File: config.mk
export PLATFORM = ihp-sg13g2
export DESIGN_NAME = stuffed_nrzi_tx_flat
export DESIGN_NICKNAME = d
export VERILOG_FILES = /design/src/rtl/stuffed_nrzi_tx_if.sv /design/src/rtl/stuffed_nrzi_tx.sv /design/src/flat_wrapper.sv
export SDC_FILE = /design/constraint.sdc
export NUM_CORES = 1
export LEC_CHECK = 0
export BUFFER_PORTS_ARGS = -buffer_cell sg13g2_buf_2
export CORE_MARGIN = 20
export CORE_UTILIZATION = 40
export CTS_BUF_LIST = sg13g2_buf_4
export CTS_CLUSTER_SIZE = 7
export DETAILED_ROUTE_END_ITERATION = 8
export GPL_ROUTABILITY_DRIVEN = 0
export PLACE_DENSITY_LB_ADDON = 0.15
export SYNTH_ARGS = -nofsm -noshare
export SYNTH_HDL_FRONTEND = slang
export SYNTH_SLANG_ARGS = --single-unit
File: constraint.sdc
create_clock -name clk -period 1.1 [get_ports clk]
set_input_delay 0.055 -clock clk [delete_from_list [all_inputs] [get_ports clk]]
set_output_delay 0.055 -clock clk [all_outputs]
set_load 0.1 [all_outputs]
File: src/rtl/stuffed_nrzi_tx_if.sv
// Frame request/handshake bundle for stuffed_nrzi_tx.
//   SIE           : serial interface enable (gates frame acceptance only)
//   STUFF_OPER_tx : bit-stuffing enable, sampled at accept
//   sync_data     : sync/flag pattern, sampled at accept
//   data_in       : payload, sampled at accept
//   data_valid    : upstream has a frame to send
//   data_ready    : transmitter can accept a frame this cycle
// master = upstream frame source, slave = transmitter.
interface stuffed_nrzi_tx_if #(
  parameter int DATA_W = 16,
  parameter int SYNC_W = 8
);
  logic              SIE;
  logic              STUFF_OPER_tx;
  logic [SYNC_W-1:0] sync_data;
  logic [DATA_W-1:0] data_in;
  logic              data_valid;
  logic              data_ready;

  modport master (output SIE, STUFF_OPER_tx, sync_data, data_in, data_valid,
                  input  data_ready);
  modport slave  (input  SIE, STUFF_OPER_tx, sync_data, data_in, data_valid,
                  output data_ready);
endinterface

File: src/rtl/stuffed_nrzi_tx.sv
// Serial frame transmitter: SYNC pattern, bit-stuffed payload, NRZI line
// coding, forced-low EOP and a single high IDLE_J cycle.
// Ports:
//   clk, rst        : clock, synchronous active-high reset
//   tx (slave)      : frame request handshake and frame contents
//   encoded_dataout : registered NRZI line
//   SYNC_pattern    : line currently carries a sync bit
//   opcode          : phase of the bit on the line (IDLE..IDLE_J = 0..5)
//   busy            : opcode != IDLE
module stuffed_nrzi_tx #(
  parameter int DATA_W    = 16,
  parameter int SYNC_W    = 8,
  parameter int STUFF_LEN = 6,
  parameter int EOP_LEN   = 2
) (
  input  logic                clk,
  input  logic                rst,
  stuffed_nrzi_tx_if.slave    tx,
  output logic                encoded_dataout,
  output logic                SYNC_pattern,
  output logic [3:0]          opcode,
  output logic                busy
);
  localparam int MAXW  = (DATA_W > SYNC_W) ? DATA_W : SYNC_W;
  localparam int PTR_W = $clog2(MAXW);
  localparam int RUN_W = $clog2(STUFF_LEN + 1);

  typedef enum logic [3:0] {
    ST_IDLE   = 4'd0,
    ST_SYNC   = 4'd1,
    ST_DATA   = 4'd2,
    ST_STUFF  = 4'd3,
    ST_EOP    = 4'd4,
    ST_IDLE_J = 4'd5
  } state_t;

  state_t            state_q, state_d;
  logic              line_q, line_d;
  logic              lvl_q, lvl_d;       // NRZI reference (last coded level)
  logic [SYNC_W-1:0] sync_q, sync_d;     // MSB is the sync bit on the line
  logic [DATA_W-1:0] data_q, data_d;     // MSB is the payload bit on the line
  logic              stuff_en_q, stuff_en_d;
  logic [PTR_W-1:0]  ptr_q, ptr_d;       // bits remaining in current phase
  logic [RUN_W-1:0]  run_q, run_d;

  logic accept;
  logic nrzi;        // next line bit is NRZI coded
  logic bit_d;       // logical value of the next coded bit
  logic lvl_src;     // reference the next coded bit is measured against
  logic payload;     // next bit is a payload bit (drives the run counter)
  logic run_first;   // first payload bit: run starts from zero

  assign tx.data_ready = (state_q == ST_IDLE) && tx.SIE && !rst;
  assign accept        = tx.data_valid && tx.data_ready;

  always_comb begin
    state_d    = state_q;
    sync_d     = sync_q;
    data_d     = data_q;
    stuff_en_d = stuff_en_q;
    ptr_d      = ptr_q;
    run_d      = run_q;
    nrzi       = 1'b0;
    bit_d      = 1'b1;
    lvl_src    = lvl_q;
    payload    = 1'b0;
    run_first  = 1'b0;

    case (state_q)
      ST_IDLE: begin
        if (accept) begin
          state_d    = ST_SYNC;
          sync_d     = tx.sync_data;
          data_d     = tx.data_in;
          stuff_en_d = tx.STUFF_OPER_tx;
          ptr_d      = PTR_W'(SYNC_W - 1);
          nrzi       = 1'b1;
          bit_d      = tx.sync_data[SYNC_W-1];
          lvl_src    = 1'b1;               // every frame starts from a high reference
        end
      end
      ST_SYNC: begin
        nrzi = 1'b1;
        if (ptr_q == '0) begin
          state_d   = ST_DATA;
          ptr_d     = PTR_W'(DATA_W - 1);
          bit_d     = data_q[DATA_W-1];
          payload   = 1'b1;
          run_first = 1'b1;
        end else begin
          sync_d = sync_q << 1;
          ptr_d  = ptr_q - 1'b1;
          bit_d  = sync_q[SYNC_W-2];
        end
      end
      ST_DATA, ST_STUFF: begin
        // Stuff check comes before the end-of-payload check so a run that
        // ends on the last payload bit still gets its stuffed zero.
        if (state_q == ST_DATA && stuff_en_q && run_q == RUN_W'(STUFF_LEN)) begin
          state_d = ST_STUFF;
          nrzi    = 1'b1;
          bit_d   = 1'b0;
          run_d   = '0;
        end else if (ptr_q == '0) begin
          state_d = ST_EOP;
          ptr_d   = PTR_W'(EOP_LEN - 1);
        end else begin
          state_d = ST_DATA;
          data_d  = data_q << 1;
          ptr_d   = ptr_q - 1'b1;
          nrzi    = 1'b1;
          bit_d   = data_q[DATA_W-2];
          payload = 1'b1;
        end
      end
      ST_EOP: begin
        if (ptr_q == '0) state_d = ST_IDLE_J;
        else             ptr_d   = ptr_q - 1'b1;
      end
      ST_IDLE_J: state_d = ST_IDLE;
      default:   state_d = ST_IDLE;
    endcase

    if (payload) begin
      if (!bit_d)                           run_d = '0;
      else if (run_first)                   run_d = RUN_W'(1);
      else if (run_q != {RUN_W{1'b1}})      run_d = run_q + 1'b1;  // saturate when stuffing is off
    end

    if (nrzi) begin
      line_d = bit_d ? lvl_src : ~lvl_src;   // 0 toggles, 1 holds
      lvl_d  = line_d;
    end else begin
      line_d = (state_d != ST_EOP);          // EOP forced low, IDLE_J/IDLE high
      lvl_d  = (state_d == ST_EOP) ? lvl_q : 1'b1;
    end
  end

  always_ff @(posedge clk) begin
    if (rst) begin
      state_q    <= ST_IDLE;
      line_q     <= 1'b1;
      lvl_q      <= 1'b1;
      sync_q     <= '0;
      data_q     <= '0;
      stuff_en_q <= 1'b0;
      ptr_q      <= '0;
      run_q      <= '0;
    end else begin
      state_q    <= state_d;
      line_q     <= line_d;
      lvl_q      <= lvl_d;
      sync_q     <= sync_d;
      data_q     <= data_d;
      stuff_en_q <= stuff_en_d;
      ptr_q      <= ptr_d;
      run_q      <= run_d;
    end
  end

  assign encoded_dataout = line_q;
  assign opcode          = state_q;
  assign busy            = (state_q != ST_IDLE);
  assign SYNC_pattern    = (state_q == ST_SYNC);
endmodule
File: src/flat_wrapper.sv
// flat-port wrapper written by rule: the top's interface ports become plain ports
module stuffed_nrzi_tx_flat 
#(
  parameter int DATA_W    = 16,
  parameter int SYNC_W    = 8,
  parameter int STUFF_LEN = 6,
  parameter int EOP_LEN   = 2
)
  (clk, rst, encoded_dataout, SYNC_pattern, opcode, busy, tx_SIE, tx_STUFF_OPER_tx, tx_sync_data, tx_data_in, tx_data_valid, tx_data_ready);
  stuffed_nrzi_tx_if #(.DATA_W(DATA_W), .SYNC_W(SYNC_W)) tx_i ();
  input  logic clk;
  input  logic rst;
  output logic encoded_dataout;
  output logic SYNC_pattern;
  output logic [3:0] opcode;
  output logic busy;
  input wire logic [$bits(tx_i.SIE)-1:0] tx_SIE;
  input wire logic [$bits(tx_i.STUFF_OPER_tx)-1:0] tx_STUFF_OPER_tx;
  input wire logic [$bits(tx_i.sync_data)-1:0] tx_sync_data;
  input wire logic [$bits(tx_i.data_in)-1:0] tx_data_in;
  input wire logic [$bits(tx_i.data_valid)-1:0] tx_data_valid;
  output wire logic [$bits(tx_i.data_ready)-1:0] tx_data_ready;
  assign tx_i.SIE = tx_SIE;
  assign tx_i.STUFF_OPER_tx = tx_STUFF_OPER_tx;
  assign tx_i.sync_data = tx_sync_data;
  assign tx_i.data_in = tx_data_in;
  assign tx_i.data_valid = tx_data_valid;
  assign tx_data_ready = tx_i.data_ready;
  stuffed_nrzi_tx #(.DATA_W(DATA_W), .SYNC_W(SYNC_W), .STUFF_LEN(STUFF_LEN), .EOP_LEN(EOP_LEN)) u_core (.clk(clk), .rst(rst), .tx(tx_i), .encoded_dataout(encoded_dataout), .SYNC_pattern(SYNC_pattern), .opcode(opcode), .busy(busy));
endmodule
==> flow_summary.json, run 1 <==
{
  "status": "complete, but fails checks",
  "violations": "setup timing",
  "arrival_ns": 1.32,
  "synth_compound_area_share_pct": 7.82,
  "cp.depth": 6,
  "synth_seq_cells": 36,
  "portBuffers": 35,
  "slowest_stage": "nor4_2",
  "clk_pin_slew_ns": 0.04,
  "drt_iter0_markers": 120,
  "nFillCells": 498,
  "multi_input_area_sq_um": 2300,
  "overflow": 0,
  "yosys.area_share.simple_pct": 32.6,
  "dp_slack_ns": -0.0961,
  "numCtsBuffers": 9,
  "final_cell_mix": "buf_2, buf_1, nor2_2",
  "p_leak_nw": 262,
  "peakVddDrop_v": 0.00404,
  "synth_xor_area_share_pct": 0.728,
  "drive_gt1_share_pct": 41.3,
  "crit_fanout": 5,
  "firstDrtPassIters": 4,
  "layout_commonest_cell": "buf_2",
  "hold_path_depth": 3,
  "fin_hold_ws_ns": 0.0147,
  "seqCellArea_sq_um": 1780,
  "maxCapViolations": 0,
  "post-route-period-util_pct": 112,
  "syn_inst": 247,
  "syn2layout_area_growth_pct": 45.4,
  "min_period_ns": 1.23,
  "grt_use_total_pct": 5.92,
  "wirelength_um": 8610,
  "start_util_pct": 42.5,
  "antenna_left": 0,
  "ys_warn_count": 1,
  "hold_viol": 0,
  "setup_ws_ns": -0.129,
  "grt_max_degree": 9,
  "wl_per_cell_um": 21.8,
  "wl_metal3_um": 3460,
  "slew_violations": 0,
  "vias_per_cell": 5.30,
  "clockRootBuffer": "buf_4",
  "critPathLaunch": "u_core.ptr_q[2]$_SDFFE_PP0P_",
  "finClkSkew_ns": 0.00775,
  "crit-reg2reg-launch": "u_core.ptr_q[2]$_SDFFE_PP0P_",
  "slew_headroom_pct": 90.1,
  "cp_common_cell": "nand4_1",
  "antenna_found_initial": 0,
  "critPathLaunchType": "flip-flop",
  "num_rows": 25,
  "max_stage_delay_ns": 0.24,
  "clk_path_buf_depth": 2,
  "worstHoldStart": "tx_data_in[0]",
  "vias": 2093,
  "fmax_ghz": 0.814,
  "coreArea_sq_um": 9390,
  "setup-violations-final": 25,
  "end_kind": "flip-flop",
  "cts.sinks": 36,
  "ios": 37,
  "rsz0062_at_grt": "yes",
  "power_density_nw_per_um2": 601,
  "drc": 0,
  "syn_avg_cell_area_sq_um": 16.1,
  "crit_chain": "nor4_2 -> nand4_1 -> nand4_1 -> buf_2 -> nand3_1 -> a221oi_1",
  "hp-class": "input port to flip-flop",
  "taps": 0,
  "yosysSeqAreaShare_pct": 44.2,
  "n_antenna_cell": 0,
  "path_class": "flip-flop to flip-flop",
  "die_h_um": 140,
  "drv_fanout": 0,
  "wl_metal2_um": 4900,
  "nNetsFinal": 420,
  "syn-cell-area_sq_um": 3990,
  "muxShareOfSynthArea_pct": 10.0,
  "reg2reg_depth": 6,
  "cpLargestDelayFamily": "simple AND/OR/NAND/NOR gates",
  "dpl.hpwl_um": 6120,
  "grt_pass1_vias": 2181,
  "cp_num_buf_inv": 1,
  "die-area_sq_um": 19600,
  "yosysUniqueCellTypes": 35,
  "tritoncts": "built",
  "wl_metal4_um": 244,
  "htreeDepth": 3,
  "die_w_um": 140,
  "insertion_delay_ns": 0.23,
  "crit_required_ns": 1.19,
  "worstMarginPinSlew_ns": 0.249,
  "grt_pass1_wl_um": 12900,
  "synth_comb_area_leader": "simple AND/OR/NAND/NOR gates"
}
sequential cells by signal, indices dropped and copies added, names as in the netlist:
register and count:
u_core.encoded_dataout 1, u_core.lvl_q 1, u_core.run_q 3, u_core.ptr_q 4, u_core.stuff_en_q 1, u_core.sync_q 7, u_core.data_q 16, u_core.opcode 3
cells by family after synthesis:
group | after synthesis
simple gates | 133
flops | 36
compound gates | 31
mux | 22
buf+inv | 21
xor+xnor | 2
other cells | 2
through the flow:
stage          instance area, sq um  instances  setup TNS, ns  util (%)  power (mW)
4_1_cts                        5360        382         -0.364      57.1        3.37
3_3_place_gp                   4960        354          -1.02      52.9        2.65
5_1_grt                        5800        395          -3.06      61.8        3.64
6_report                       5800        395         -0.976      61.8        3.49
2_1_floorplan                  4300        282          -4.53         -        2.43
3_5_place_dp                   4960        354          -1.66      52.9        2.66
routing by layer:
| metal | global-route usage, % | vias to the layer above | part of all wire, % |
|---|---|---|---|
| Metal5 | 0 | - | 0 |
| Metal4 | 0.263 | 0 | 2.8 |
| Metal3 | 8.99 | 43 | 40 |
| Metal2 | 15.2 | 909 | 57 |
| Metal1 | - | 1141 | - |
layout make-up:
class | instances | share of cell area (%)
clock buffers | 9 | 2.25
clock inverters | 6 | 0.563
inverters | 8 | 0.970
multi-input cells | 188 | 39.7
flip-flops and latches | 36 | 30.6
tie cells | 37 | 4.63
repair buffers | 111 | 21.3
Yosys cell counts (all sizes together):
master / count / area [sq um]
xor2: 1 / 14.5
nand2: 10 / 76.2
tielo: 1 / 7.26
and4: 1 / 14.5
and2: 2 / 18.1
xnor2: 1 / 14.5
nand2b: 7 / 68.9
nor2b: 5 / 49.0
a21o: 3 / 38.1
mux2: 22 / 399
nand3: 10 / 90.7
nor4: 3 / 65.3
inv: 8 / 43.5
and3: 3 / 38.1
nand4: 5 / 54.4
nand3b: 3 / 38.1
a221oi: 2 / 29.0
nor2: 54 / 432
dfrbpq: 36 / 1760
buf: 13 / 125
a22oi: 2 / 21.7
a21oi: 16 / 151
nor3: 28 / 327
tiehi: 1 / 7.26
o21ai: 8 / 72.6
or4: 2 / 29.0
report_power, final:
part,total [mW],internal (mW),switching [mW]
clock,0.640,0.316,0.323
combinational,0.872,0.426,0.446
sequential,1.98,1.92,0.0540
total,3.49,2.66,0.823
path summary, 6_finish.rpt:
check | to | slack [ns]
setup / recovery | u_core.run_q[1]$_SDFF_PP0_ | -0.13
hold / removal | u_core.data_q[0]$_SDFFE_PP0P_ | 0.01
setup reg to reg | u_core.run_q[1]$_SDFF_PP0_ | -0.13
hold reg to reg | u_core.data_q[0]$_SDFFE_PP0P_ | 0.30
what timing repair did:
item,CTS,global route
pin swaps,17,61
hold buffers,1,0
endpoints found under the setup margin,33,37
resized for setup,22,60
gates cloned,0,0
endpoints found under the hold margin,1,0
setup buffers,12,15
worst min-delay path: cells and delay by family:
family,cells,cell delay [ns]
buffers and inverters,1,0.06
AOI/OAI and AO/OA,1,0.05
and+or+nand+nor,1,0.04
(Power assumes the default switching activity.)
==> inputs of run 2 (changes only) <==
--- a/config.mk
+++ b/config.mk
@@ -12,7 +12,7 @@
 export CTS_CLUSTER_SIZE = 7
 export DETAILED_ROUTE_END_ITERATION = 8
 export GPL_ROUTABILITY_DRIVEN = 0
-export PLACE_DENSITY_LB_ADDON = 0.15
+export PLACE_DENSITY_LB_ADDON = 0.05
 export SYNTH_ARGS = -nofsm -noshare
 export SYNTH_HDL_FRONTEND = slang
 export SYNTH_SLANG_ARGS = --single-unit
==> constraint.sdc (replaced) <==
create_clock -name clk -period 1.49 [get_ports clk]
set_input_delay 0.0745 -clock clk [delete_from_list [all_inputs] [get_ports clk]]
set_output_delay 0.0745 -clock clk [all_outputs]
set_load 0.1 [all_outputs]
==> run 2 against run 1 <==
- the run now ends clean
- die area unchanged
- largest power group unchanged
- worst setup slack improved by 0.23 ns
- critical path type unchanged
- routed wire length decreased by 16%
- sequential share of layout area increased by 6.4 points
- via count decreased by 9.1%
- clock power decreased by 25%
- sequential cell count unchanged
- combinational power decreased by 52%
==> flow_summary.json, run 2 (same netlist as run 1, synthesis figures left out) <==
{
  "die_h_um": 140,
  "hp-class": "input port to flip-flop",
  "cts_resized": 0,
  "slew_headroom_pct": 86.5,
  "finClkSkew_ns": 0.00728,
  "tns_ns": 0,
  "drt_iter0_markers": 98,
  "arrival_ns": 1.46,
  "grt_pass1_vias": 2040,
  "clk_pin_slew_ns": 0.05,
  "worstHoldStart": "tx_data_in[0]",
  "largest_register": "u_core.data_q",
  "largest_reg_flops": 16,
  "firstDrtPassIters": 4,
  "numCtsBuffers": 9,
  "post-route-period-util_pct": 93.1,
  "status": "complete, no violations",
  "ios": 37,
  "vias_per_cell": 5.61,
  "peakVddDrop_v": 0.00291,
  "rsz0062_at_grt": "no",
  "wirelength_um": 7200,
  "antenna_left": 0,
  "drive_gt1_share_pct": 22.7,
  "end_kind": "flip-flop",
  "worstMarginPinSlew_ns": 0.337,
  "dpl.hpwl_um": 5590,
  "maxCapViolations": 0,
  "dp_slack_ns": 0.127,
  "crit_required_ns": 1.56,
  "final_cell_mix": "nor2_1, tiehi, buf_2",
  "min_period_ns": 1.39,
  "grt_use_total_pct": 5.31,
  "r2r_end": "u_core.run_q[1]$_SDFF_PP0_",
  "slew_violations": 0,
  "drc": 0,
  "nNetsFinal": 363,
  "reg2reg_depth": 5,
  "wl_per_cell_um": 21.2,
  "drv_fanout": 0,
  "path_class": "flip-flop to flip-flop",
  "crit-reg2reg-launch": "u_core.ptr_q[2]$_SDFFE_PP0P_",
  "setup_ws_ns": 0.103,
  "vias": 1903,
  "multi_input_area_sq_um": 2040,
  "clockRootBuffer": "buf_4",
  "setup-violations-final": 0,
  "cts_setup_buffers": 0,
  "power_density_nw_per_um2": 493,
  "htreeDepth": 3,
  "nFillCells": 565,
  "taps": 0,
  "layout_commonest_cell": "nor2_1",
  "portBuffers": 35,
  "grt_pass1_wl_um": 11700,
  "critPathLaunchType": "flip-flop",
  "insertion_delay_ns": 0.22,
  "fin_hold_ws_ns": 0.0343,
  "start_util_pct": 42.5,
  "die_w_um": 140,
  "p_leak_nw": 304,
  "n_antenna_cell": 0,
  "antenna_found_initial": 0,
  "seqCellArea_sq_um": 1770,
  "placed_area_sq_um": 4590,
  "num_rows": 25,
  "coreArea_sq_um": 9390,
  "hold_path_depth": 3,
  "grt_max_degree": 9,
  "syn2layout_area_growth_pct": 19.7,
  "postLayoutCellArea_sq_um": 4770,
  "hold_viol": 0,
  "cts.sinks": 36,
  "r2r_slack_ns": 0.10,
  "fmax_ghz": 0.721,
  "min_to": "u_core.data_q[0]$_SDFFE_PP0P_",
  "crit_fanout": 6,
  "clk_path_buf_depth": 2,
  "tritoncts": "built",
  "reg_top3": "u_core.data_q x16, u_core.sync_q x7, u_core.ptr_q x4",
  "overflow": 0,
  "p_total_mw": 2.35,
  "die-area_sq_um": 19600,
  "cts_hold_buffers": 1
}
run 2: cell types whose count changed in the layout (fill, tap and decap cells not counted), moves of 6 or more:
cell     before  now
buf_2        47   35
buf_1        46   17
a21oi_1       9   15
a21oi_2       7    1
nor3_1        2   18
nor3_2       26   10
nor2_1       16   43
buf_8        13    1
nor2_2       38   11
run 2: worst max-delay path by stage:
stage,start,endpoint,slack [ns],cells after the start
5_1_grt,u_core.ptr_q[2]$_SDFFE_PP0P_,u_core.run_q[1]$_SDFF_PP0_,0.02,5
3_5_place_dp,u_core.ptr_q[0]$_SDFFE_PP0P_,u_core.run_q[1]$_SDFF_PP0_,0.13,5
2_1_floorplan,u_core.opcode[0]$_SDFF_PP0_,u_core.sync_q[0]$_SDFFE_PP0P_,0.11,6
6_report,u_core.ptr_q[2]$_SDFFE_PP0P_,u_core.run_q[1]$_SDFF_PP0_,0.10,5
4_1_cts,u_core.ptr_q[2]$_SDFFE_PP0P_,u_core.run_q[1]$_SDFF_PP0_,0.11,5
3_3_place_gp,u_core.ptr_q[0]$_SDFFE_PP0P_,u_core.run_q[1]$_SDFF_PP0_,0.15,5
run 2: final cells by class:
| class | count | share of cell area (%) |
|---|---|---|
| clock inverters | 7 | 0.798 |
| flip-flops and latches | 36 | 37.1 |
| clock buffers | 9 | 2.74 |
| inverters | 8 | 0.950 |
| repair buffers | 54 | 10.1 |
| multi-input cells | 188 | 42.8 |
| tie cells | 37 | 5.63 |
run 2: critical path: stages (launching register included):
cell	delay [ns]
dfrbpq_1	0.21
nor4_2	0.32
nand4_1	0.23
nand4_1	0.17
nand3_1	0.11
a221oi_1	0.19
run 2: where the power goes:
group | internal, mW | switching (mW)
Combinational | 0.175 | 0.244
Sequential | 1.42 | 0.0426
Clock | 0.236 | 0.243
run 2: through the flow:
| step | util [%] | instances |
|---|---|---|
| floorplan | - | 282 |
| global placement | 48.9 | 322 |
| detailed placement | 48.9 | 322 |
| CTS | 50.8 | 339 |
| global route | 50.8 | 339 |
| finish | 50.8 | 339 |
run 2: metal layers:
metal | global-route usage [%] | wire, um | up-vias
Metal1 | - | - | 1027
Metal5 | 0 | 22 | -
Metal4 | 0 | 102 | 2
Metal2 | 11.8 | 3500 | 847
Metal3 | 9.68 | 3580 | 27
==> inputs of run 3 (changes only) <==
--- a/config.mk
+++ b/config.mk
@@ -9,10 +9,10 @@
 export CORE_MARGIN = 20
 export CORE_UTILIZATION = 40
 export CTS_BUF_LIST = sg13g2_buf_4
-export CTS_CLUSTER_SIZE = 7
 export DETAILED_ROUTE_END_ITERATION = 8
 export GPL_ROUTABILITY_DRIVEN = 0
 export PLACE_DENSITY_LB_ADDON = 0.05
+export REMOVE_ABC_BUFFERS = 1
 export SYNTH_ARGS = -nofsm -noshare
 export SYNTH_HDL_FRONTEND = slang
 export SYNTH_SLANG_ARGS = --single-unit
==> run 3 against run 2 <==
- utilization down 0.58 points
- register-to-register slack better by 0.04 ns
- via count down 3.7%
- clock skew down 0.0016 ns
- critical path depth up 1
- worst hold slack worse by 0.011 ns
- largest cell class unchanged
- global-route usage up 0.47 points
- sequential cell count unchanged
- maximum frequency up 3.1%
- final cell count down 1.2%
- routed wire length up 7.8%
- critical path type unchanged
==> flow_summary.json, run 3 (same netlist as run 1, synthesis figures left out) <==
{
  "crit_required_ns": 1.59,
  "die-area_sq_um": 19600,
  "hold_viol": 0,
  "die_w_um": 140,
  "postLayoutCellArea_sq_um": 4720,
  "syn2layout_area_growth_pct": 18.3,
  "clockRootBuffer": "buf_4",
  "grt_max_degree": 9,
  "critPathLaunchType": "flip-flop",
  "reg_top3": "u_core.data_q x16, u_core.sync_q x7, u_core.ptr_q x4",
  "ios": 37,
  "min_period_ns": 1.35,
  "firstDrtPassIters": 4,
  "taps": 0,
  "cts_resized": 0,
  "grt_pass1_vias": 1976,
  "crit_fanout": 8,
  "finClkSkew_ns": 0.00565,
  "start_util_pct": 42.5,
  "drt_iter0_markers": 70,
  "grt_pass1_wl_um": 12700,
  "drv_fanout": 0,
  "crit-reg2reg-launch": "u_core.opcode[0]$_SDFF_PP0_",
  "setup-violations-final": 0,
  "drive_gt1_share_pct": 21.8,
  "p_leak_nw": 304,
  "hold_path_depth": 3,
  "arrival_ns": 1.44,
  "clk_path_buf_depth": 2,
  "top_usage_layer": "Metal2",
  "n_antenna_cell": 0,
  "globalRoutemetal3Util_pct": 8.96,
  "rsz0062_at_grt": "no",
  "r2r_slack_ns": 0.14,
  "cts_setup_buffers": 0,
  "path_class": "flip-flop to flip-flop",
  "num_rows": 25,
  "wl_per_cell_um": 23.2,
  "p_total_mw": 2.35,
  "hp-class": "input port to flip-flop",
  "antenna_left": 0,
  "max_stage_delay_ns": 0.30,
  "antenna_found_initial": 0,
  "portBuffers": 35,
  "worstMarginPinSlew_ns": 0.318,
  "numCtsBuffers": 9,
  "vias": 1833,
  "cpLargestDelayFamily": "simple AND/OR/NAND/NOR gates",
  "reg2reg_depth": 6,
  "cts_hold_buffers": 0,
  "final_cell_mix": "nor2_1, buf_2, dfrbpq_1, tiehi, mux2_1",
  "dpl.hpwl_um": 5970,
  "fmax_ghz": 0.743,
  "wl_metal3_um": 3380,
  "crit_chain": "nor2_2 -> a21o_1 -> nor4_2 -> buf_1 -> nor2_1 -> nor3_1",
  "r2r_end": "u_core.data_q[1]$_SDFFE_PP0P_",
  "utilization_pct": 50.3,
  "die_h_um": 140,
  "min_to": "u_core.stuff_en_q$_SDFFE_PP0P_",
  "slowest_stage": "dfrbpq_1",
  "vias_per_cell": 5.47,
  "use_metal2_pct": 14.9,
  "insertion_delay_ns": 0.22,
  "status": "complete, no violations",
  "end_kind": "flip-flop",
  "wirelength_um": 7760,
  "largest_reg_flops": 16,
  "power_density_nw_per_um2": 498,
  "drc": 0,
  "wl_metal2_um": 4260,
  "clk_pin_slew_ns": 0.05,
  "post-route-period-util_pct": 90.3,
  "overflow": 0,
  "largest_register": "u_core.data_q",
  "cp.depth": 6,
  "wl_metal4_um": 129,
  "fin_hold_ws_ns": 0.0237,
  "cts.sinks": 36,
  "peakVddDrop_v": 0.00468,
  "htreeDepth": 3,
  "worstHoldStart": "tx_STUFF_OPER_tx",
  "cp_num_buf_inv": 1,
  "slew_headroom_pct": 87.3,
  "coreArea_sq_um": 9390,
  "nNetsFinal": 362,
  "slew_violations": 0,
  "use_metal4_pct": 0,
  "grt_use_total_pct": 5.78,
  "layout_commonest_cell": "nor2_1",
  "maxCapViolations": 0,
  "placed_area_sq_um": 4570,
  "tritoncts": "built"
}
==> run 3: changes by cell type in the layout (fill, tap and decap cells not counted) <==
cell,previous run,this run
dfrbpq_2,3,0
dlygate4sd3_1,1,0
dfrbpq_1,33,36
inv_2,1,0
buf_8,1,0
inv_1,14,12
buf_2,35,36
==> run 3: worst max path at each step <==
stage                                            from                             end
after CTS                 u_core.opcode[0]$_SDFF_PP0_   u_core.data_q[1]$_SDFFE_PP0P_
after global routing      u_core.opcode[0]$_SDFF_PP0_  u_core.data_q[15]$_SDFFE_PP0P_
final                     u_core.opcode[0]$_SDFF_PP0_   u_core.data_q[1]$_SDFFE_PP0P_
after detailed placement  u_core.opcode[0]$_SDFF_PP0_   u_core.data_q[1]$_SDFFE_PP0P_
after floorplan           u_core.opcode[2]$_SDFF_PP0_   u_core.data_q[0]$_SDFFE_PP0P_
after global placement    u_core.opcode[0]$_SDFF_PP0_   u_core.sync_q[3]$_SDFFE_PP0P_
==> run 3: layer usage <==
metal / vias up / share of wire (%)
Metal5: - / 0
Metal4: 0 / 1.7
Metal3: 24 / 43
Metal2: 791 / 55
Metal1: 1018 / -
==> run 3: worst min-delay path, stage by stage <==
cell     delay, ns
buf_2         0.06
nand2_1       0.03
o21ai_1       0.04
==> run 3: final cells by class <==
class | count | area, sq um
Clock buffer | 9 | 131
Tie cell | 37 | 269
Inverter | 8 | 43.5
Multi-Input combinational cell | 188 | 2040
Clock inverter | 4 | 21.8
Timing Repair Buffer | 53 | 450
Fill cell | 586 | 4670
Sequential cell | 36 | 1760
==> run 3: report_power, final <==
part	total [mW]	internal, mW	switching (mW)
Clock	0.477	0.230	0.247
Combinational	0.417	0.170	0.247
Sequential	1.46	1.41	0.0438
Total	2.35	1.81	0.539
==> run 3: through the flow <==
stage	instances	setup TNS (ns)	worst slack, ns
floorplan	269	-10.80	-0.465
global placement	322	0	0.157
detailed placement	322	0	0.132
CTS	335	0	0.105
global route	335	0	0.00288
finish	335	0	0.144
